This run uses the IHP SG13G2 PDK with a modified .lib file. The gates' delay, capacitance and power values were changed, so the results differ from those of the original IHP SG13G2. The other PDK files (.lef, .gds, wire RC) are unchanged.

==> src/rtl/gate_array_filt.sv <==
// Bank of CHANNELS two-input gates with a run-time selectable function.
// Each A/B bit is synchronised, each gate result is glitch-filtered, and every output is registered.
module gate_array_filt #(
  parameter int CHANNELS    = 4,
  parameter int SYNC_STAGES = 2,
  parameter int FILT_CYCLES = 3,
  parameter int CNT_W       = $clog2(FILT_CYCLES + 1)
) (
  input  logic                clk,
  input  logic                rst_n,
  input  logic [CHANNELS-1:0] A,
  input  logic [CHANNELS-1:0] B,
  input  logic [2:0]          mode_in,
  input  logic                mode_load,
  input  logic                oe,
  output logic [CHANNELS-1:0] Y,
  output logic                Y_oe,
  output logic [CHANNELS-1:0] chg,
  output logic [2:0]          mode
);

  typedef enum logic [2:0] {
    FN_NAND  = 3'd0,
    FN_AND   = 3'd1,
    FN_OR    = 3'd2,
    FN_NOR   = 3'd3,
    FN_XOR   = 3'd4,
    FN_XNOR  = 3'd5,
    FN_NOT_A = 3'd6,
    FN_BUF_A = 3'd7
  } gate_fn_t;

  localparam logic [CNT_W-1:0] CNT_LAST = CNT_W'(FILT_CYCLES - 1);

  logic [CHANNELS-1:0] sync_a [SYNC_STAGES];
  logic [CHANNELS-1:0] sync_b [SYNC_STAGES];
  logic [CHANNELS-1:0] s_a;
  logic [CHANNELS-1:0] s_b;
  logic [CHANNELS-1:0] r;
  logic [CNT_W-1:0]    cnt [CHANNELS];
  gate_fn_t            mode_q;

  // Synchroniser chains for the asynchronous pad inputs.
  always_ff @(posedge clk or negedge rst_n) begin
    if (!rst_n) begin
      for (int s = 0; s < SYNC_STAGES; s++) begin
        sync_a[s] <= '0;
        sync_b[s] <= '0;
      end
    end else begin
      sync_a[0] <= A;
      sync_b[0] <= B;
      for (int s = 1; s < SYNC_STAGES; s++) begin
        sync_a[s] <= sync_a[s-1];
        sync_b[s] <= sync_b[s-1];
      end
    end
  end

  assign s_a = sync_a[SYNC_STAGES-1];
  assign s_b = sync_b[SYNC_STAGES-1];

  always_ff @(posedge clk or negedge rst_n) begin
    if (!rst_n) begin
      mode_q <= FN_NAND;
    end else if (mode_load) begin
      mode_q <= gate_fn_t'(mode_in);
    end
  end

  assign mode = mode_q;

  always_comb begin
    r = '0;
    case (mode_q)
      FN_NAND:  r = ~(s_a & s_b);
      FN_AND:   r = s_a & s_b;
      FN_OR:    r = s_a | s_b;
      FN_NOR:   r = ~(s_a | s_b);
      FN_XOR:   r = s_a ^ s_b;
      FN_XNOR:  r = ~(s_a ^ s_b);
      FN_NOT_A: r = ~s_a;
      FN_BUF_A: r = s_a;
    endcase
  end

  // A mode load restarts every filter and holds Y, even if a channel was about to expire.
  always_ff @(posedge clk or negedge rst_n) begin
    if (!rst_n) begin
      for (int i = 0; i < CHANNELS; i++) begin
        cnt[i] <= '0;
      end
      Y   <= '1;
      chg <= '0;
    end else if (mode_load) begin
      for (int i = 0; i < CHANNELS; i++) begin
        cnt[i] <= '0;
      end
      chg <= '0;
    end else begin
      for (int i = 0; i < CHANNELS; i++) begin
        chg[i] <= 1'b0;
        if (r[i] == Y[i]) begin
          cnt[i] <= '0;
        end else if (cnt[i] == CNT_LAST) begin
          Y[i]   <= r[i];
          cnt[i] <= '0;
          chg[i] <= 1'b1;
        end else begin
          cnt[i] <= cnt[i] + 1'b1;
        end
      end
    end
  end

  always_ff @(posedge clk or negedge rst_n) begin
    if (!rst_n) begin
      Y_oe <= 1'b0;
    end else begin
      Y_oe <= oe;
    end
  end

endmodule

==> config.mk <==
export PLATFORM = ihp-sg13g2
export DESIGN_NAME = gate_array_filt
export DESIGN_NICKNAME = d
export VERILOG_FILES = /design/src/rtl/gate_array_filt.sv
export SDC_FILE = /design/constraint.sdc
export NUM_CORES = 1
export LEC_CHECK = 0
export BUFFER_PORTS_ARGS = -buffer_cell sg13g2_buf_2
export CORE_MARGIN = 17
export CORE_UTILIZATION = 54
export CTS_BUF_LIST = sg13g2_buf_8
export DETAILED_ROUTE_END_ITERATION = 16
export GPL_TIMING_DRIVEN = 0
export LIB_FILES = /design/modified/sg13g2_stdcell_typ_1p20V_25C.lib
export PLACE_DENSITY = 0.8
export RECOVER_POWER = 100
export SETUP_SLACK_MARGIN = 0.4
export SKIP_CTS_REPAIR_TIMING = 1
export SYNTH_ARGS = -nofsm -noshare
export SYNTH_HDL_FRONTEND = slang
export SYNTH_SLANG_ARGS = --single-unit
==> constraint.sdc <==
create_clock -name clk -period 3.1 [get_ports clk]
set_input_delay 0.775 -clock clk [delete_from_list [all_inputs] [get_ports clk]]
set_output_delay 0.775 -clock clk [all_outputs]
set_load 0.1 [all_outputs]
==> ihp-sg13g2_excerpts/config.mk <==
# From ihp-sg13g2/config.mk (excerpt)
# A value set with ?= is a default, which the design's own settings replace.
export DONT_USE_CELLS += \
sg13g2_lgcp_1 \
sg13g2_sighold \
sg13g2_slgcp_1 \
sg13g2_dfrbp_2
export CORE_MARGIN ?= 17.5
export PLACE_DENSITY ?= 0.65
export MIN_ROUTING_LAYER    ?= Metal2
export MAX_ROUTING_LAYER    ?= Metal5
==> ihp-sg13g2_excerpts/tech.lef <==
# From ihp-sg13g2/lef/sg13g2_tech.lef (excerpt)
LAYER Metal2
  TYPE ROUTING ;
  DIRECTION VERTICAL ;
  PITCH 0.48 ;
  WIDTH 0.20 ;
END Metal2
LAYER Metal3
  TYPE ROUTING ;
  DIRECTION HORIZONTAL ;
  PITCH 0.42 ;
  WIDTH 0.20 ;
END Metal3
LAYER Metal4
  TYPE ROUTING ;
  DIRECTION VERTICAL ;
  PITCH 0.48 ;
  WIDTH 0.20 ;
END Metal4
LAYER Metal5
  TYPE ROUTING ;
  DIRECTION HORIZONTAL ;
  PITCH 0.42 ;
  WIDTH 0.20 ;
END Metal5
# From ihp-sg13g2/lef/sg13g2_stdcell.lef (excerpt)
SITE CoreSite
  CLASS CORE ;
  SIZE 0.48 BY 3.78 ;
END CoreSite
==> ihp-sg13g2_excerpts/setRC.tcl <==
# From ihp-sg13g2/setRC.tcl (excerpt)
# kohm/um and pF/um, for estimates until the routed wires are extracted.
set_layer_rc -layer Metal2 -resistance 2.53519E-03 -capacitance 1.69121E-04
set_layer_rc -layer Metal3 -resistance 1.54329E-03 -capacitance 1.82832E-04
set_layer_rc -layer Metal4 -resistance 6.31424E-04 -capacitance 1.66454E-04
set_layer_rc -layer Metal5 -resistance 6.84051E-04 -capacitance 8.57431E-05
set_wire_rc -signal -resistance 2.07259E-03 -capacitance 1.73072E-04
set_wire_rc -clock -resistance 2.48603E-03 -capacitance 1.44812E-04
==> ihp-sg13g2_excerpts/modified/cells.lib <==
/* modified .lib: these are not the original PDK's values */
/* Excerpt of the modified library that the flow read. Cells: for some kinds of gate, the type with
   the most instances after synthesis of the first run. It also covers part of the worst setup path
   after synthesis of the first run. Some of that path's arcs have their delay table, with only the
   index points near the path's slews and loads. Where several tables fit an arc's edges, the
   slowest sets its delay; tables that set no delay on this path are left out. Further tables are
   examples, with their first few index points only. Everything else is left out. */
/* /design/modified/sg13g2_stdcell_typ_1p20V_25C.lib (modified) */
library (sg13g2_stdcell_typ_1p20V_25C) {
  delay_model : table_lookup;
  capacitive_load_unit (1,pf);
  leakage_power_unit : "1pW";
  time_unit : "1ns";
  voltage_unit : "1V";
  nom_voltage : 1.2;
  power_lut_template (POWER_7x7ds1) {
    variable_1 : input_transition_time;
    variable_2 : total_output_net_capacitance;
  }
  lu_table_template (TIMING_DELAY_7x7ds1) {
    variable_1 : input_net_transition;
    variable_2 : total_output_net_capacitance;
  }
  power_lut_template (passive_POWER_7x1ds1) {
    variable_1 : input_transition_time;
  }
  cell (sg13g2_a22oi_1) {
    area : 10.8486;
    cell_leakage_power : 138.865;
    pin (Y) {
      direction : "output";
      function : "!((A1*A2)+(B1*B2))";
      max_capacitance : 0.3;
      timing () {
        related_pin : "A1";
        timing_sense : negative_unate;
        timing_type : combinational;
        when : "(A2 * B1)";
        cell_fall (TIMING_DELAY_7x7ds1) {
          index_1 ("0.3294, 0.6408, 1.263");
          index_2 ("0.001, 0.0234");
          values ( \
            "0.23656, 0.526964", \
            "0.312336, 0.69621", \
            "0.413498, 0.937427" \
          );
        }
      }
    }
    pin (A1) {
      direction : "input";
      capacitance : 0.00273118;
    }
    pin (A2) {
      direction : "input";
      capacitance : 0.00272421;
    }
    pin (B1) {
      direction : "input";
      capacitance : 0.00267333;
    }
    pin (B2) {
      direction : "input";
      capacitance : 0.00265354;
    }
  }
  cell (sg13g2_and3_1) {
    area : 12.7008;
    cell_leakage_power : 165.728;
    pin (X) {
      direction : "output";
      function : "(A*B*C)";
      max_capacitance : 0.3;
      timing () {
        related_pin : "A";
        timing_sense : positive_unate;
        timing_type : combinational;
        cell_rise (TIMING_DELAY_7x7ds1) {
          index_1 ("0.0186, 0.0966");
          index_2 ("0.001, 0.0234");
          values ( \
            "0.14474, 0.266468", \
            "0.195937, 0.318487" \
          );
        }
      }
    }
    pin (A) {
      direction : "input";
      capacitance : 0.00306822;
    }
    pin (B) {
      direction : "input";
      capacitance : 0.00304244;
    }
    pin (C) {
      direction : "input";
      capacitance : 0.0030522;
    }
  }
  cell (sg13g2_buf_4) {
    area : 14.5152;
    cell_leakage_power : 360.969;
    pin (X) {
      direction : "output";
      function : "A";
      max_capacitance : 1.2;
      timing () {
        related_pin : "A";
        timing_sense : positive_unate;
        timing_type : combinational;
        cell_rise (TIMING_DELAY_7x7ds1) {
          index_1 ("0.0186, 0.0966, 0.174");
          index_2 ("0.001, 0.0936");
          values ( \
            "0.0935388, 0.193343", \
            "0.148582, 0.249947", \
            "0.187531, 0.292161" \
          );
        }
      }
    }
    pin (A) {
      direction : "input";
      capacitance : 0.00296172;
    }
  }
  cell (sg13g2_dfrbpq_1) {
    area : 48.9888;
    cell_leakage_power : 668.776;
    pin (Q) {
      direction : "output";
      function : "IQ";
      max_capacitance : 0.3;
      timing () {
        related_pin : "CLK";
        timing_sense : non_unate;
        timing_type : rising_edge;
        cell_rise (TIMING_DELAY_7x7ds1) {
          index_1 ("0.0186, 0.0966");
          index_2 ("0.108, 0.18");
          values ( \
            "0.784808, 1.12739", \
            "0.850139, 1.19294" \
          );
        }
      }
    }
    pin (CLK) {
      direction : "input";
      capacitance : 0.00229883;
      internal_power () {
        rise_power (passive_POWER_7x1ds1) {
          index_1 ("0.0186, 0.0966");
          values ( \
            "0.0138085, 0.0133256" \
          );
        }
      }
    }
    pin (D) {
      direction : "input";
      capacitance : 0.00117828;
    }
    pin (RESET_B) {
      direction : "input";
      capacitance : 0.00422193;
    }
    ff (IQ,IQN) {
      clear : "RESET_B'";
      clocked_on : "CLK";
      next_state : "D";
    }
  }
  cell (sg13g2_inv_1) {
    area : 5.4432;
    cell_leakage_power : 107.735;
    pin (Y) {
      direction : "output";
      function : "!(A)";
      max_capacitance : 0.3;
      timing () {
        related_pin : "A";
        timing_sense : negative_unate;
        timing_type : combinational;
        cell_rise (TIMING_DELAY_7x7ds1) {
          index_1 ("0.0186, 0.0966");
          index_2 ("0.001, 0.0234");
          values ( \
            "0.024472, 0.101027", \
            "0.0474017, 0.151581" \
          );
        }
      }
    }
    pin (A) {
      direction : "input";
      capacitance : 0.00266673;
    }
  }
  cell (sg13g2_mux2_1) {
    area : 18.144;
    cell_leakage_power : 416.313;
    pin (X) {
      direction : "output";
      function : "(!S*A0)+(S*A1)";
      max_capacitance : 0.3;
      timing () {
        related_pin : "A0";
        timing_sense : positive_unate;
        timing_type : combinational;
        cell_rise (TIMING_DELAY_7x7ds1) {
          index_1 ("0.0186, 0.0966");
          index_2 ("0.001, 0.0234, 0.039");
          values ( \
            "0.0894269, 0.169364, 0.21961", \
            "0.129626, 0.209939, 0.260294" \
          );
        }
      }
    }
    pin (A0) {
      direction : "input";
      capacitance : 0.00255811;
    }
    pin (A1) {
      direction : "input";
      capacitance : 0.00265384;
    }
    pin (S) {
      direction : "input";
      capacitance : 0.00464629;
    }
  }
  cell (sg13g2_nand3_1) {
    area : 9.072;
    cell_leakage_power : 106.365;
    pin (Y) {
      direction : "output";
      function : "!(A*B*C)";
      max_capacitance : 0.3;
      timing () {
        related_pin : "A";
        timing_sense : negative_unate;
        timing_type : combinational;
        cell_rise (TIMING_DELAY_7x7ds1) {
          index_1 ("0.0186, 0.0966");
          index_2 ("0.001, 0.0234, 0.039");
          values ( \
            "0.0448325, 0.156428, 0.232095", \
            "0.0862649, 0.231644, 0.309745" \
          );
        }
      }
    }
    pin (A) {
      direction : "input";
      capacitance : 0.00285097;
    }
    pin (B) {
      direction : "input";
      capacitance : 0.0029794;
    }
    pin (C) {
      direction : "input";
      capacitance : 0.00294938;
    }
  }
  cell (sg13g2_nor4_1) {
    area : 10.8864;
    cell_leakage_power : 94.7737;
    pin (Y) {
      direction : "output";
      function : "!(A+B+C+D)";
      max_capacitance : 0.3;
      timing () {
        related_pin : "D";
        timing_sense : negative_unate;
        timing_type : combinational;
        cell_rise (TIMING_DELAY_7x7ds1) {
          index_1 ("0.0966, 0.174");
          index_2 ("0.001, 0.0234, 0.039");
          values ( \
            "0.163716, 0.626134, 0.941227", \
            "0.1962, 0.672478, 0.987304" \
          );
        }
      }
      internal_power () {
        related_pin : "D";
        rise_power (POWER_7x7ds1) {
          index_1 ("0.0186, 0.0966, 0.174");
          index_2 ("0.001, 0.0234, 0.039");
          values ( \
            "0.00301958, 0.00327673, 0.00326692", \
            "0.00287797, 0.00308297, 0.00310867", \
            "0.00296249, 0.00302542, 0.00305393" \
          );
        }
      }
    }
    pin (A) {
      direction : "input";
      capacitance : 0.00271794;
    }
    pin (B) {
      direction : "input";
      capacitance : 0.00273273;
    }
    pin (C) {
      direction : "input";
      capacitance : 0.00270482;
    }
    pin (D) {
      direction : "input";
      capacitance : 0.00257766;
    }
  }
  cell (sg13g2_o21ai_1) {
    area : 9.072;
    cell_leakage_power : 130.439;
    pin (Y) {
      direction : "output";
      function : "!((A1+A2)*B1)";
      max_capacitance : 0.3;
      timing () {
        related_pin : "A1";
        timing_sense : negative_unate;
        timing_type : combinational;
        cell_rise (TIMING_DELAY_7x7ds1) {
          index_1 ("0.0186, 0.0966, 0.174");
          index_2 ("0.001, 0.0234, 0.039");
          values ( \
            "0.104273, 0.348858, 0.516335", \
            "0.148743, 0.39941, 0.567328", \
            "0.177659, 0.442673, 0.611206" \
          );
        }
      }
    }
    pin (A1) {
      direction : "input";
      capacitance : 0.00340527;
    }
    pin (A2) {
      direction : "input";
      capacitance : 0.00337401;
    }
    pin (B1) {
      direction : "input";
      capacitance : 0.00324173;
    }
  }
  cell (sg13g2_or4_1) {
    area : 14.5152;
    cell_leakage_power : 171.27;
    pin (X) {
      direction : "output";
      function : "(A+B+C+D)";
      max_capacitance : 0.3;
      timing () {
        related_pin : "A";
        timing_sense : positive_unate;
        timing_type : combinational;
        cell_rise (TIMING_DELAY_7x7ds1) {
          index_1 ("0.0186, 0.0966, 0.174");
          index_2 ("0.001, 0.0234, 0.039");
          values ( \
            "0.131722, 0.267522, 0.353683", \
            "0.215729, 0.35123, 0.43742", \
            "0.273778, 0.411688, 0.497564" \
          );
        }
      }
    }
    pin (A) {
      direction : "input";
      capacitance : 0.00230319;
    }
    pin (B) {
      direction : "input";
      capacitance : 0.00222246;
    }
    pin (C) {
      direction : "input";
      capacitance : 0.00219331;
    }
    pin (D) {
      direction : "input";
      capacitance : 0.00212024;
    }
  }
  cell (sg13g2_xnor2_1) {
    area : 14.5152;
    cell_leakage_power : 186.976;
    pin (Y) {
      direction : "output";
      function : "!(A^B)";
      max_capacitance : 0.3;
      internal_power () {
        related_pin : "B";
        rise_power (POWER_7x7ds1) {
          index_1 ("0.0186, 0.0966, 0.174");
          index_2 ("0.001, 0.0234");
          values ( \
            "0.00779557, 0.00776317", \
            "0.00746512, 0.00761962", \
            "0.00747059, 0.00763328" \
          );
        }
      }
    }
    pin (A) {
      direction : "input";
      capacitance : 0.00584666;
    }
    pin (B) {
      direction : "input";
      capacitance : 0.00529184;
    }
  }
  cell (sg13g2_xor2_1) {
    area : 14.5152;
    pin (X) {
      direction : "output";
      function : "(A^B)";
      max_capacitance : 0.3;
      timing () {
        related_pin : "A";
        timing_sense : positive_unate;
        timing_type : combinational;
        when : "!B";
        cell_rise (TIMING_DELAY_7x7ds1) {
          index_1 ("0.6408, 1.263");
          index_2 ("0.001, 0.0234, 0.039");
          values ( \
            "0.401071, 0.641335, 0.803421", \
            "0.528305, 0.779161, 0.939481" \
          );
        }
      }
    }
    pin (A) {
      direction : "input";
      capacitance : 0.00597508;
    }
    pin (B) {
      direction : "input";
      capacitance : 0.00534103;
    }
  }
}
Results with the modified .lib:
* Word level (Yosys, flattened, before mapping)
Index checks and enable logic that the tools add are counted.
** Word-level totals
- Output and inout port bits :: 12
- Bits of input ports :: 15
- Register bits after elaboration :: 36
- Word-level logic and storage cells :: 70
** Operators by class
- Reductions and logical operators :: 5
- Multiplexer cells :: 19
- Bitwise logic cells :: 12
- Equal/unequal tests :: 15
- Add/subtract/negate cells :: 4
** Operator list (number)
- $pmux 4 s8 :: 1
- $mux 2 :: 8
- $not 4->4 :: 4
- $eq 3x3->1 const B :: 4
- $reduce_and 3->1 :: 4
- $add 2x1->2 const B :: 4
- $eq 2x2->1 const B :: 4
- $mux 1 :: 8
- $mux 8 :: 1
- $eq 3x2->1 const B :: 2
- $not 1->1 :: 5
- $and 4x4->4 :: 1
- $eq 1x1->1 :: 4
- $mux 4 :: 1
- $or 4x4->4 :: 1
- $xor 4x4->4 :: 1
- $eq 3x1->1 const B :: 1
- $logic_not 3->1 :: 1

* Longest topological paths before layout
Gate-level depths: netlist of the first run.
- Depth after elaboration :: 6
- Gate-level depth with buffers :: 5
- Mapped depth without buffers :: 4

* Least setup slack after synthesis of the first run
Ideal clock, no wire load.
- Path kind :: reg2reg
- Start :: register mode_q[2] (netlist: mode[2])
- End :: register cnt[0] in the netlist's numbering
- Path buffers :: 0
- Library setup time :: 0.288 ns
- Period minus slack after synthesis :: 2.625 ns
- Data arrival time :: 2.337 ns
- Setup slack :: 0.475 ns
- Stages on the path, launching flop included :: 5
- Cells stage by stage :: dfrbpq_1 xor2_1 a22oi_1 xnor2_1 nor4_1
** On the way
- Cells in the longest elaborated chain, start to end :: 5
- Elaborated cells between the ends (all ways) :: 12
** RTL lines
- from (decl) :: line 41 : gate_fn_t mode_q;
- from (signal assigned) :: line 67 : mode_q <= gate_fn_t'(mode_in);
- $eq 3x3->1, or another cell as far along :: line 75 : case (mode_q)
- $pmux 4 s8 * :: line 75
- $eq 1x1->1 * :: line 103 : if (r[i] == Y[i]) begin
- $mux 2 * :: line 103
- $mux 8 * :: line 95 : end else if (mode_load) begin
- to (signal, indexed assignment) :: line 110 : cnt[i] <= cnt[i] + 1'b1;
- to (decl) :: line 40 : logic [CNT_W-1:0] cnt [CHANNELS];
Mark *: on every way between the ends. The rest lies on a longest branch, timed or not.
A chain may end at the register's enable or synchronous reset.

* Worst setup path after layout of the first run
- Start :: register mode_q[2] (netlist: mode[2])
- End :: register cnt[6] in the netlist's numbering
Same word-level chain as after synthesis.

* The excerpt's cells in the synthesized netlist of the first run
** Cells by type
- dfrbpq_1 :: number 36, total area 1763.6 sq um
- inv_1 :: number 13, total area 70.8 sq um
- xnor2_1 :: number 10, total area 145.2 sq um
- nor4_1 :: number 9, total area 98.0 sq um
- o21ai_1 :: number 7, total area 63.5 sq um
- mux2_1 :: number 5, total area 90.7 sq um
- nand3_1 :: number 4, total area 36.3 sq um
- buf_4 :: number 3, total area 43.5 sq um
- a22oi_1 :: number 3, total area 32.5 sq um
- and3_1 :: number 2, total area 25.4 sq um
- or4_1 :: number 1, total area 14.5 sq um
- xor2_1 :: number 1, total area 14.5 sq um
- other types (9) :: number 22, total area 270.3 sq um
- total :: number 116, total area 2668.9 sq um

* Cell delays on the worst setup path before layout of the first run
Ideal clock, no wire load.
** Start of the path
- Path kind :: reg2reg
- Clock arrival at the launching flip-flop :: 0.0000 ns
** Arc by arc
- dfrbpq_1 :: pins CLK to Q, edges rise to rise, input transition 0.0000 ns, load 0.1196 pF, arc delay 0.8244 ns
- xor2_1 :: pins A to X, edges rise to rise, input transition 0.8409 ns, load 0.0136 pF, arc delay 0.5786 ns
- a22oi_1 :: pins A1 to Y, edges rise to fall, input transition 0.4223 ns, load 0.0111 pF, arc delay 0.4024 ns
- xnor2_1 :: pins A to Y, edges fall to fall, input transition 0.2970 ns, load 0.0076 pF, arc delay 0.3343 ns
- nor4_1 :: pins D to Y, edges fall to rise, input transition 0.1689 ns, load 0.0012 pF, arc delay 0.1977 ns
** At the end point
- Data arrival time :: 2.3373 ns
- Required time :: 2.8122 ns
- Setup slack :: 0.4749 ns

Results with the modified .lib:
==> results of run 1 <==
cells in the final DEF (no fill, tap or decap), drive strengths merged:
cell and instances:
xnor2 10, nor3 3, xor2 1, and3 2, or4 1, a21oi 1, nand2 3, o21ai 7
dfrbpq 36, or2 1, nand3 4, nand2b 1, nor4 9, buf 45, nor2b 3, a22oi 3
inv 17, mux2 9, nor2 5
cells by family after synthesis:
group                     after synthesis
AOI/OAI and AO/OA                      11
buffers and inverters                  17
and+or+nand+nor                        32
muxes                                   9
DFF                                    36
xor gates and xnor gates               11
per-layer routing:
layer	global-route usage	part of all wire	vias up
Metal1	-	-	513
Metal2	0.1480	0.57	400
Metal3	0.07783	0.41	16
Metal4	0	0.018	0
Metal5	0	0	-
registers in the layout, indices dropped and copies added (netlist names):
name and count:
sync_a 4, s_b 4, chg 4, Y 4, cnt 8, s_a 4, sync_b 4, Y_oe 1
mode 3
final timing paths:
| path | from | end | slack, ps | cells past startpoint |
|---|---|---|---|---|
| setup / recovery | mode[2]$_DFFE_PN0P_ | cnt[6]$_DFF_PN0_ | 870 | 4 |
| hold / removal | sync_b[7]$_DFF_PN0_ | s_b[3]$_DFF_PN0_ | 340 | 0 |
| setup reg to reg | mode[2]$_DFFE_PN0P_ | cnt[6]$_DFF_PN0_ | 870 | 4 |
| hold reg to reg | sync_b[7]$_DFF_PN0_ | s_b[3]$_DFF_PN0_ | 340 | 0 |
| max in group asynchronous | rst_n | sync_b[7]$_DFF_PN0_ | 1610 | 3 |
| min in group asynchronous | rst_n | s_b[0]$_DFF_PN0_ | 1120 | 2 |
stage by stage:
stage / worst slack [ps] / power, W
6_report: 870.4 / 0.001438
5_1_grt: 577.6 / 0.001489
4_1_cts: 801.1 / 0.001453
3_5_place_dp: 821.8 / 0.001174
3_3_place_gp: 966.3 / 0.001157
2_1_floorplan: 474.9 / 0.001118
area by class of cell:
type | count | share of cell area
Clock inverter | 4 | 0.006940
Multi-Input combinational cell | 63 | 0.2360
Sequential cell | 36 | 0.5622
Clock buffer | 9 | 0.06767
Inverter | 13 | 0.02256
Timing Repair Buffer | 32 | 0.08097
Buffer | 4 | 0.02371
worst reg2reg max path, delay by kind of cell (launching register included):
| family | cells | stage delay, ps |
|---|---|---|
| compound gates | 2 | 680 |
| flops | 1 | 430 |
| xor+xnor | 1 | 420 |
| simple gates | 1 | 420 |
where the power goes:
part	total [W]	switching, W	internal (W)
Clock	0.000279	0.000103	0.000175
Combinational	0.000236	0.000170	0.0000655
Sequential	0.000923	0.0000334	0.000890
==> flow_summary_export.csv, run 1 <==
group,metric,value,unit
outcome,status,"finished, final reports clean",
critical_path,cp_num_buf_inv,0,
die,die_h,104.3,um
timing,max_slew.worst_pin.slew,560.4,ps
global_route,grtUsageTotal,0.05414,
cells_and_area,layout-drive-gt1-share,0.1677,
global_route,antenna_found_initial,0,
yosys,synth-seq-cells,36,
yosys,yosys-mux-area-fraction,0.06390,
detailed_routing,wl_metal2,2149,um
cts,clk_pin_slew,30,ps
yosys,syn_nets,131,
yosys,synthTopCellsByArea,"dfrbpq_1, xnor2_1, nor4_1",
yosys,synth_comb_area_leader,"simple AND/OR/NAND/NOR gates",
timing,maxSlewHeadroom,0.7765,
die,io_pins,27,
critical_path,path_max_fanout,7,
cts,htree_levels,3,
yosys,mappedNetlistArea,2669,um2
critical_path,cp.required,3040,ps
power,leakage,110.9,nW
cts,root_buffer,"buf_8",
flow_run,drv_cap,0,
timing,finClkSkew,1.788,ps
cells_and_area,fin_util,0.6625,
critical_path,crit_arrival,2170,ps
timing,fmaxAchievable,448.5,MHz
detailed_routing,drt_iter0_drc,20,
yosys,synthSimpleGateAreaFrac,0.1142,
die,rows,18,
power,ir_drop,3763,uV
critical_path,path_delay_family,"compound AO/OA/AOI/OAI gates",
timing,drv_fanout,0,
yosys,synthTopCellsByCount,"dfrbpq_1, inv_1, xnor2_1",
die,coreArea,4736,um2
critical_path,path_cells,"xor2_1 -> a21oi_1 -> or2_1 -> o21ai_1",
yosys,synth_top_area_cell,"dfrbpq_1",
timing,fin_crit_sh,0.7192,
detailed_routing,num_vias,929,
global_route,grt.overflow.total,0,
critical_path,path_class,"flop to flop",
critical_path,worstSetupStartpointType,"flop",
critical_path,cpPeakStageDelay,470,ps
global_route,first_global_vias,966,
yosys,ys.flop_type,"dfrbpq_1",
timing,min_period,2230,ps
place,dpl.cell_count,148,
cts,cts_tree,"done",
timing,hold_violations,0,
critical_path,cpMaxStageDelayCell,"a21oi_1",
yosys,ys_warn_count,1,
detailed_routing,routed_wl,3738,um
timing,setup_viol,0,
detailed_routing,drc,0,
hold_path,hp-class,"flop to flop",
place,hpwl,2869,um
cts,cts_max_path_buffers,2,
global_route,grt_pass1_wl,6127,um
yosys,synth-compound-area-share,0.04143,
detailed_routing,wl_per_cell,23.22,um
cts,clk_latency,220,ps
yosys,synth_most_common_cell,"dfrbpq_1",
cts,cts_buffers,9,
detailed_routing,wl_metal4,68,um
cells_and_area,diodes,0,
detailed_routing,wl_metal3,1520,um
die,nWellTaps,0,
yosys,avgSynthCellArea,23.01,um2
detailed_routing,vias_per_cell,5.770,
yosys,ys_seq_area_frac,0.6608,
cells_and_area,nNetsFinal,174,
timing,setup_tns,0,ps
yosys,ys_types,21,
cts,cts_num_sinks,36,
cells_and_area,seqCellArea,1764,um2
die,start_util,0.5636,
detailed_routing,ant_nets,0,
yosys,synthCells,116,
cells_and_area,final_area,3137,um2
cells_and_area,nFillCells,239,
detailed_routing,drtPass1Iterations,4,
yosys,yosys.area_share.xor_xnor,0.05983,
critical_path,critPathCaptureType,"flop",
timing,maxSlewViolCount,0,
place,port_buffers,25,
cells_and_area,multi_input_area,740.3,um2
place,postPlaceCellArea,2947,um2
place,place_congestion,0.5089,
timing,rsz0062_at_grt,"false",
yosys,synth_top_area_share,0.6608,
timing,whs,336.2,ps
cells_and_area,synthToLayoutAreaGrowth,17.54,%
global_route,grt_max_degree,9,
die,die_x,104.3,um
power,powerDensity,458.3,nW/um2
cells_and_area,final_cells,161,
die,dieArea,10880,um2
No activity file was read; power rests on OpenSTA's default activity.
==> inputs of run 2 (changes only) <==
clock period = 2.32 ns   (was 3.1 ns; I/O delays follow)
Results with the modified .lib:
==> flow_summary_export.csv, run 2 (synthesized netlist as in run 1, its figures left out) <==
group,metric,value,unit
cts,root_buffer,"buf_8",
detailed_routing,num_vias,1014,
detailed_routing,ant_nets,0,
die,io_pins,27,
cells_and_area,seqCellArea,1767,um2
timing,hold_violations,0,
place,dpl.cell_count,148,
cells_and_area,final_common_cell,"buf_1",
power,powerDensity,596.3,nW/um2
global_route,antenna_found_initial,0,
die,start_util,0.5636,
timing,maxSlewViolCount,0,
cells_and_area,multi_input_area,772.9,um2
global_route,first_global_vias,934,
global_route,grt.overflow.total,0,
die,nWellTaps,0,
cts,clk_latency,220,ps
detailed_routing,routed_wl,4181,um
global_route,grt_max_degree,9,
detailed_routing,wl_per_cell,23.36,um
timing,finClkSkew,2.181,ps
cells_and_area,largest_reg_flops,8,
hold_path,hp-class,"flop to flop",
cts,cts_num_sinks,36,
timing,maxSlewHeadroom,0.7749,
cts,cts_buffers,9,
cells_and_area,nNetsFinal,190,
critical_path,worstSetupStartpointType,"flop",
die,dieArea,10880,um2
global_route,grt_pass1_wl,6134,um
place,port_buffers,25,
detailed_routing,drtPass1Iterations,4,
power,leakage,104.7,nW
global_route,grt_use_metal2,0.1602,
timing,min_period,2072,ps
timing,setup_viol,0,
global_route,metal3_usage,0.07481,
cells_and_area,synthToLayoutAreaGrowth,24.00,%
timing,fmaxAchievable,482.6,MHz
detailed_routing,drc,0,
cells_and_area,diodes,0,
global_route,grt_use_metal4,0.001805,
critical_path,cp.required,2250,ps
cells_and_area,largest_register,"cnt",
die,rows,18,
timing,fin_crit_sh,0.8932,
timing,rsz0062_at_grt,"true",
cells_and_area,final_cells,179,
die,die_x,104.3,um
global_route,grtUsageTotal,0.05627,
critical_path,crit_arrival,2000,ps
timing,max_slew.worst_pin.slew,564.4,ps
cells_and_area,layout_common_cells,"buf_1, dfrbpq_1, inv_1, buf_2, xnor2_1",
cells_and_area,nFillCells,223,
critical_path,critPathCaptureType,"flop",
die,coreArea,4736,um2
global_route,top_usage_layer,"Metal2",
power,ir_drop,4373,uV
timing,setup_tns,0,ps
cts,clk_pin_slew,30,ps
timing,drv_fanout,0,
place,hpwl,2888,um
cts,cts_max_path_buffers,2,
flow_run,drv_cap,0,
cts,cts_tree,"done",
place,place_congestion,0.4733,
detailed_routing,vias_per_cell,5.665,
critical_path,path_max_fanout,6,
critical_path,path_class,"flop to flop",
outcome,status,"finished, final reports clean",
cts,htree_levels,3,
die,die_h,104.3,um
cells_and_area,layout-drive-gt1-share,0.1899,
detailed_routing,drt_iter0_drc,61,
==> run 2: through the flow <==
stage | util | setup WS (ps) | hold WS (ps) | total power, W | instance area, um2
3_3_place_gp | 0.6126 | 287.3 | 320.6 | 0.001548 | 2901
2_1_floorplan | - | 128.4 | 320.2 | 0.001496 | 2674
6_report | 0.6989 | 247.7 | 337.3 | 0.001974 | 3309
5_1_grt | 0.6989 | 138.9 | 340.4 | 0.002043 | 3309
4_1_cts | 0.6751 | 138.2 | 337.6 | 0.001958 | 3197
3_5_place_dp | 0.6234 | 159.4 | 321.6 | 0.001573 | 2952
==> run 2: metal layers <==
layer | vias to the layer above | wire length (um)
Metal2 | 430 | 2323
Metal1 | 546 | -
Metal5 | - | 0
Metal4 | 0 | 222
Metal3 | 38 | 1635
==> run 2: path summary, 6_finish.rpt <==
path | startpoint | end | slack [ps] | cells after the start
max in group asynchronous | rst_n | sync_a[4]$_DFF_PN0_ | 1000 | 3
min | sync_a[7]$_DFF_PN0_ | s_a[3]$_DFF_PN0_ | 340 | 0
max reg2reg | mode[1]$_DFFE_PN0P_ | cnt[4]$_DFF_PN0_ | 250 | 7
min reg2reg | sync_a[7]$_DFF_PN0_ | s_a[3]$_DFF_PN0_ | 340 | 0
min in group asynchronous | rst_n | s_a[2]$_DFF_PN0_ | 940 | 2
max | mode[1]$_DFFE_PN0P_ | cnt[4]$_DFF_PN0_ | 250 | 7
==> run 2: final cells by class <==
class | instances | area share
Buffer | 4 | 0.02248
Clock buffer | 9 | 0.06414
Clock inverter | 6 | 0.009868
Inverter | 13 | 0.02138
Multi-Input combinational cell | 63 | 0.2336
Sequential cell | 36 | 0.5340
Timing Repair Buffer | 48 | 0.1146
==> run 2: worst max-delay path, stage by stage (launching register included) <==
cell and delay [ps]:
dfrbpq_1 360, buf_16 140, xor2_1 170, buf_1 170, a22oi_1 250, xnor2_1 360, buf_1 170, nor4_2 160
==> run 2: power by group <==
group	total, W	switching (W)	internal [W]
Clock	0.000384	0.000147	0.000237
Sequential	0.00123	0.0000449	0.00119
Combinational	0.000354	0.000247	0.000107
Total	0.00197	0.000439	0.00153
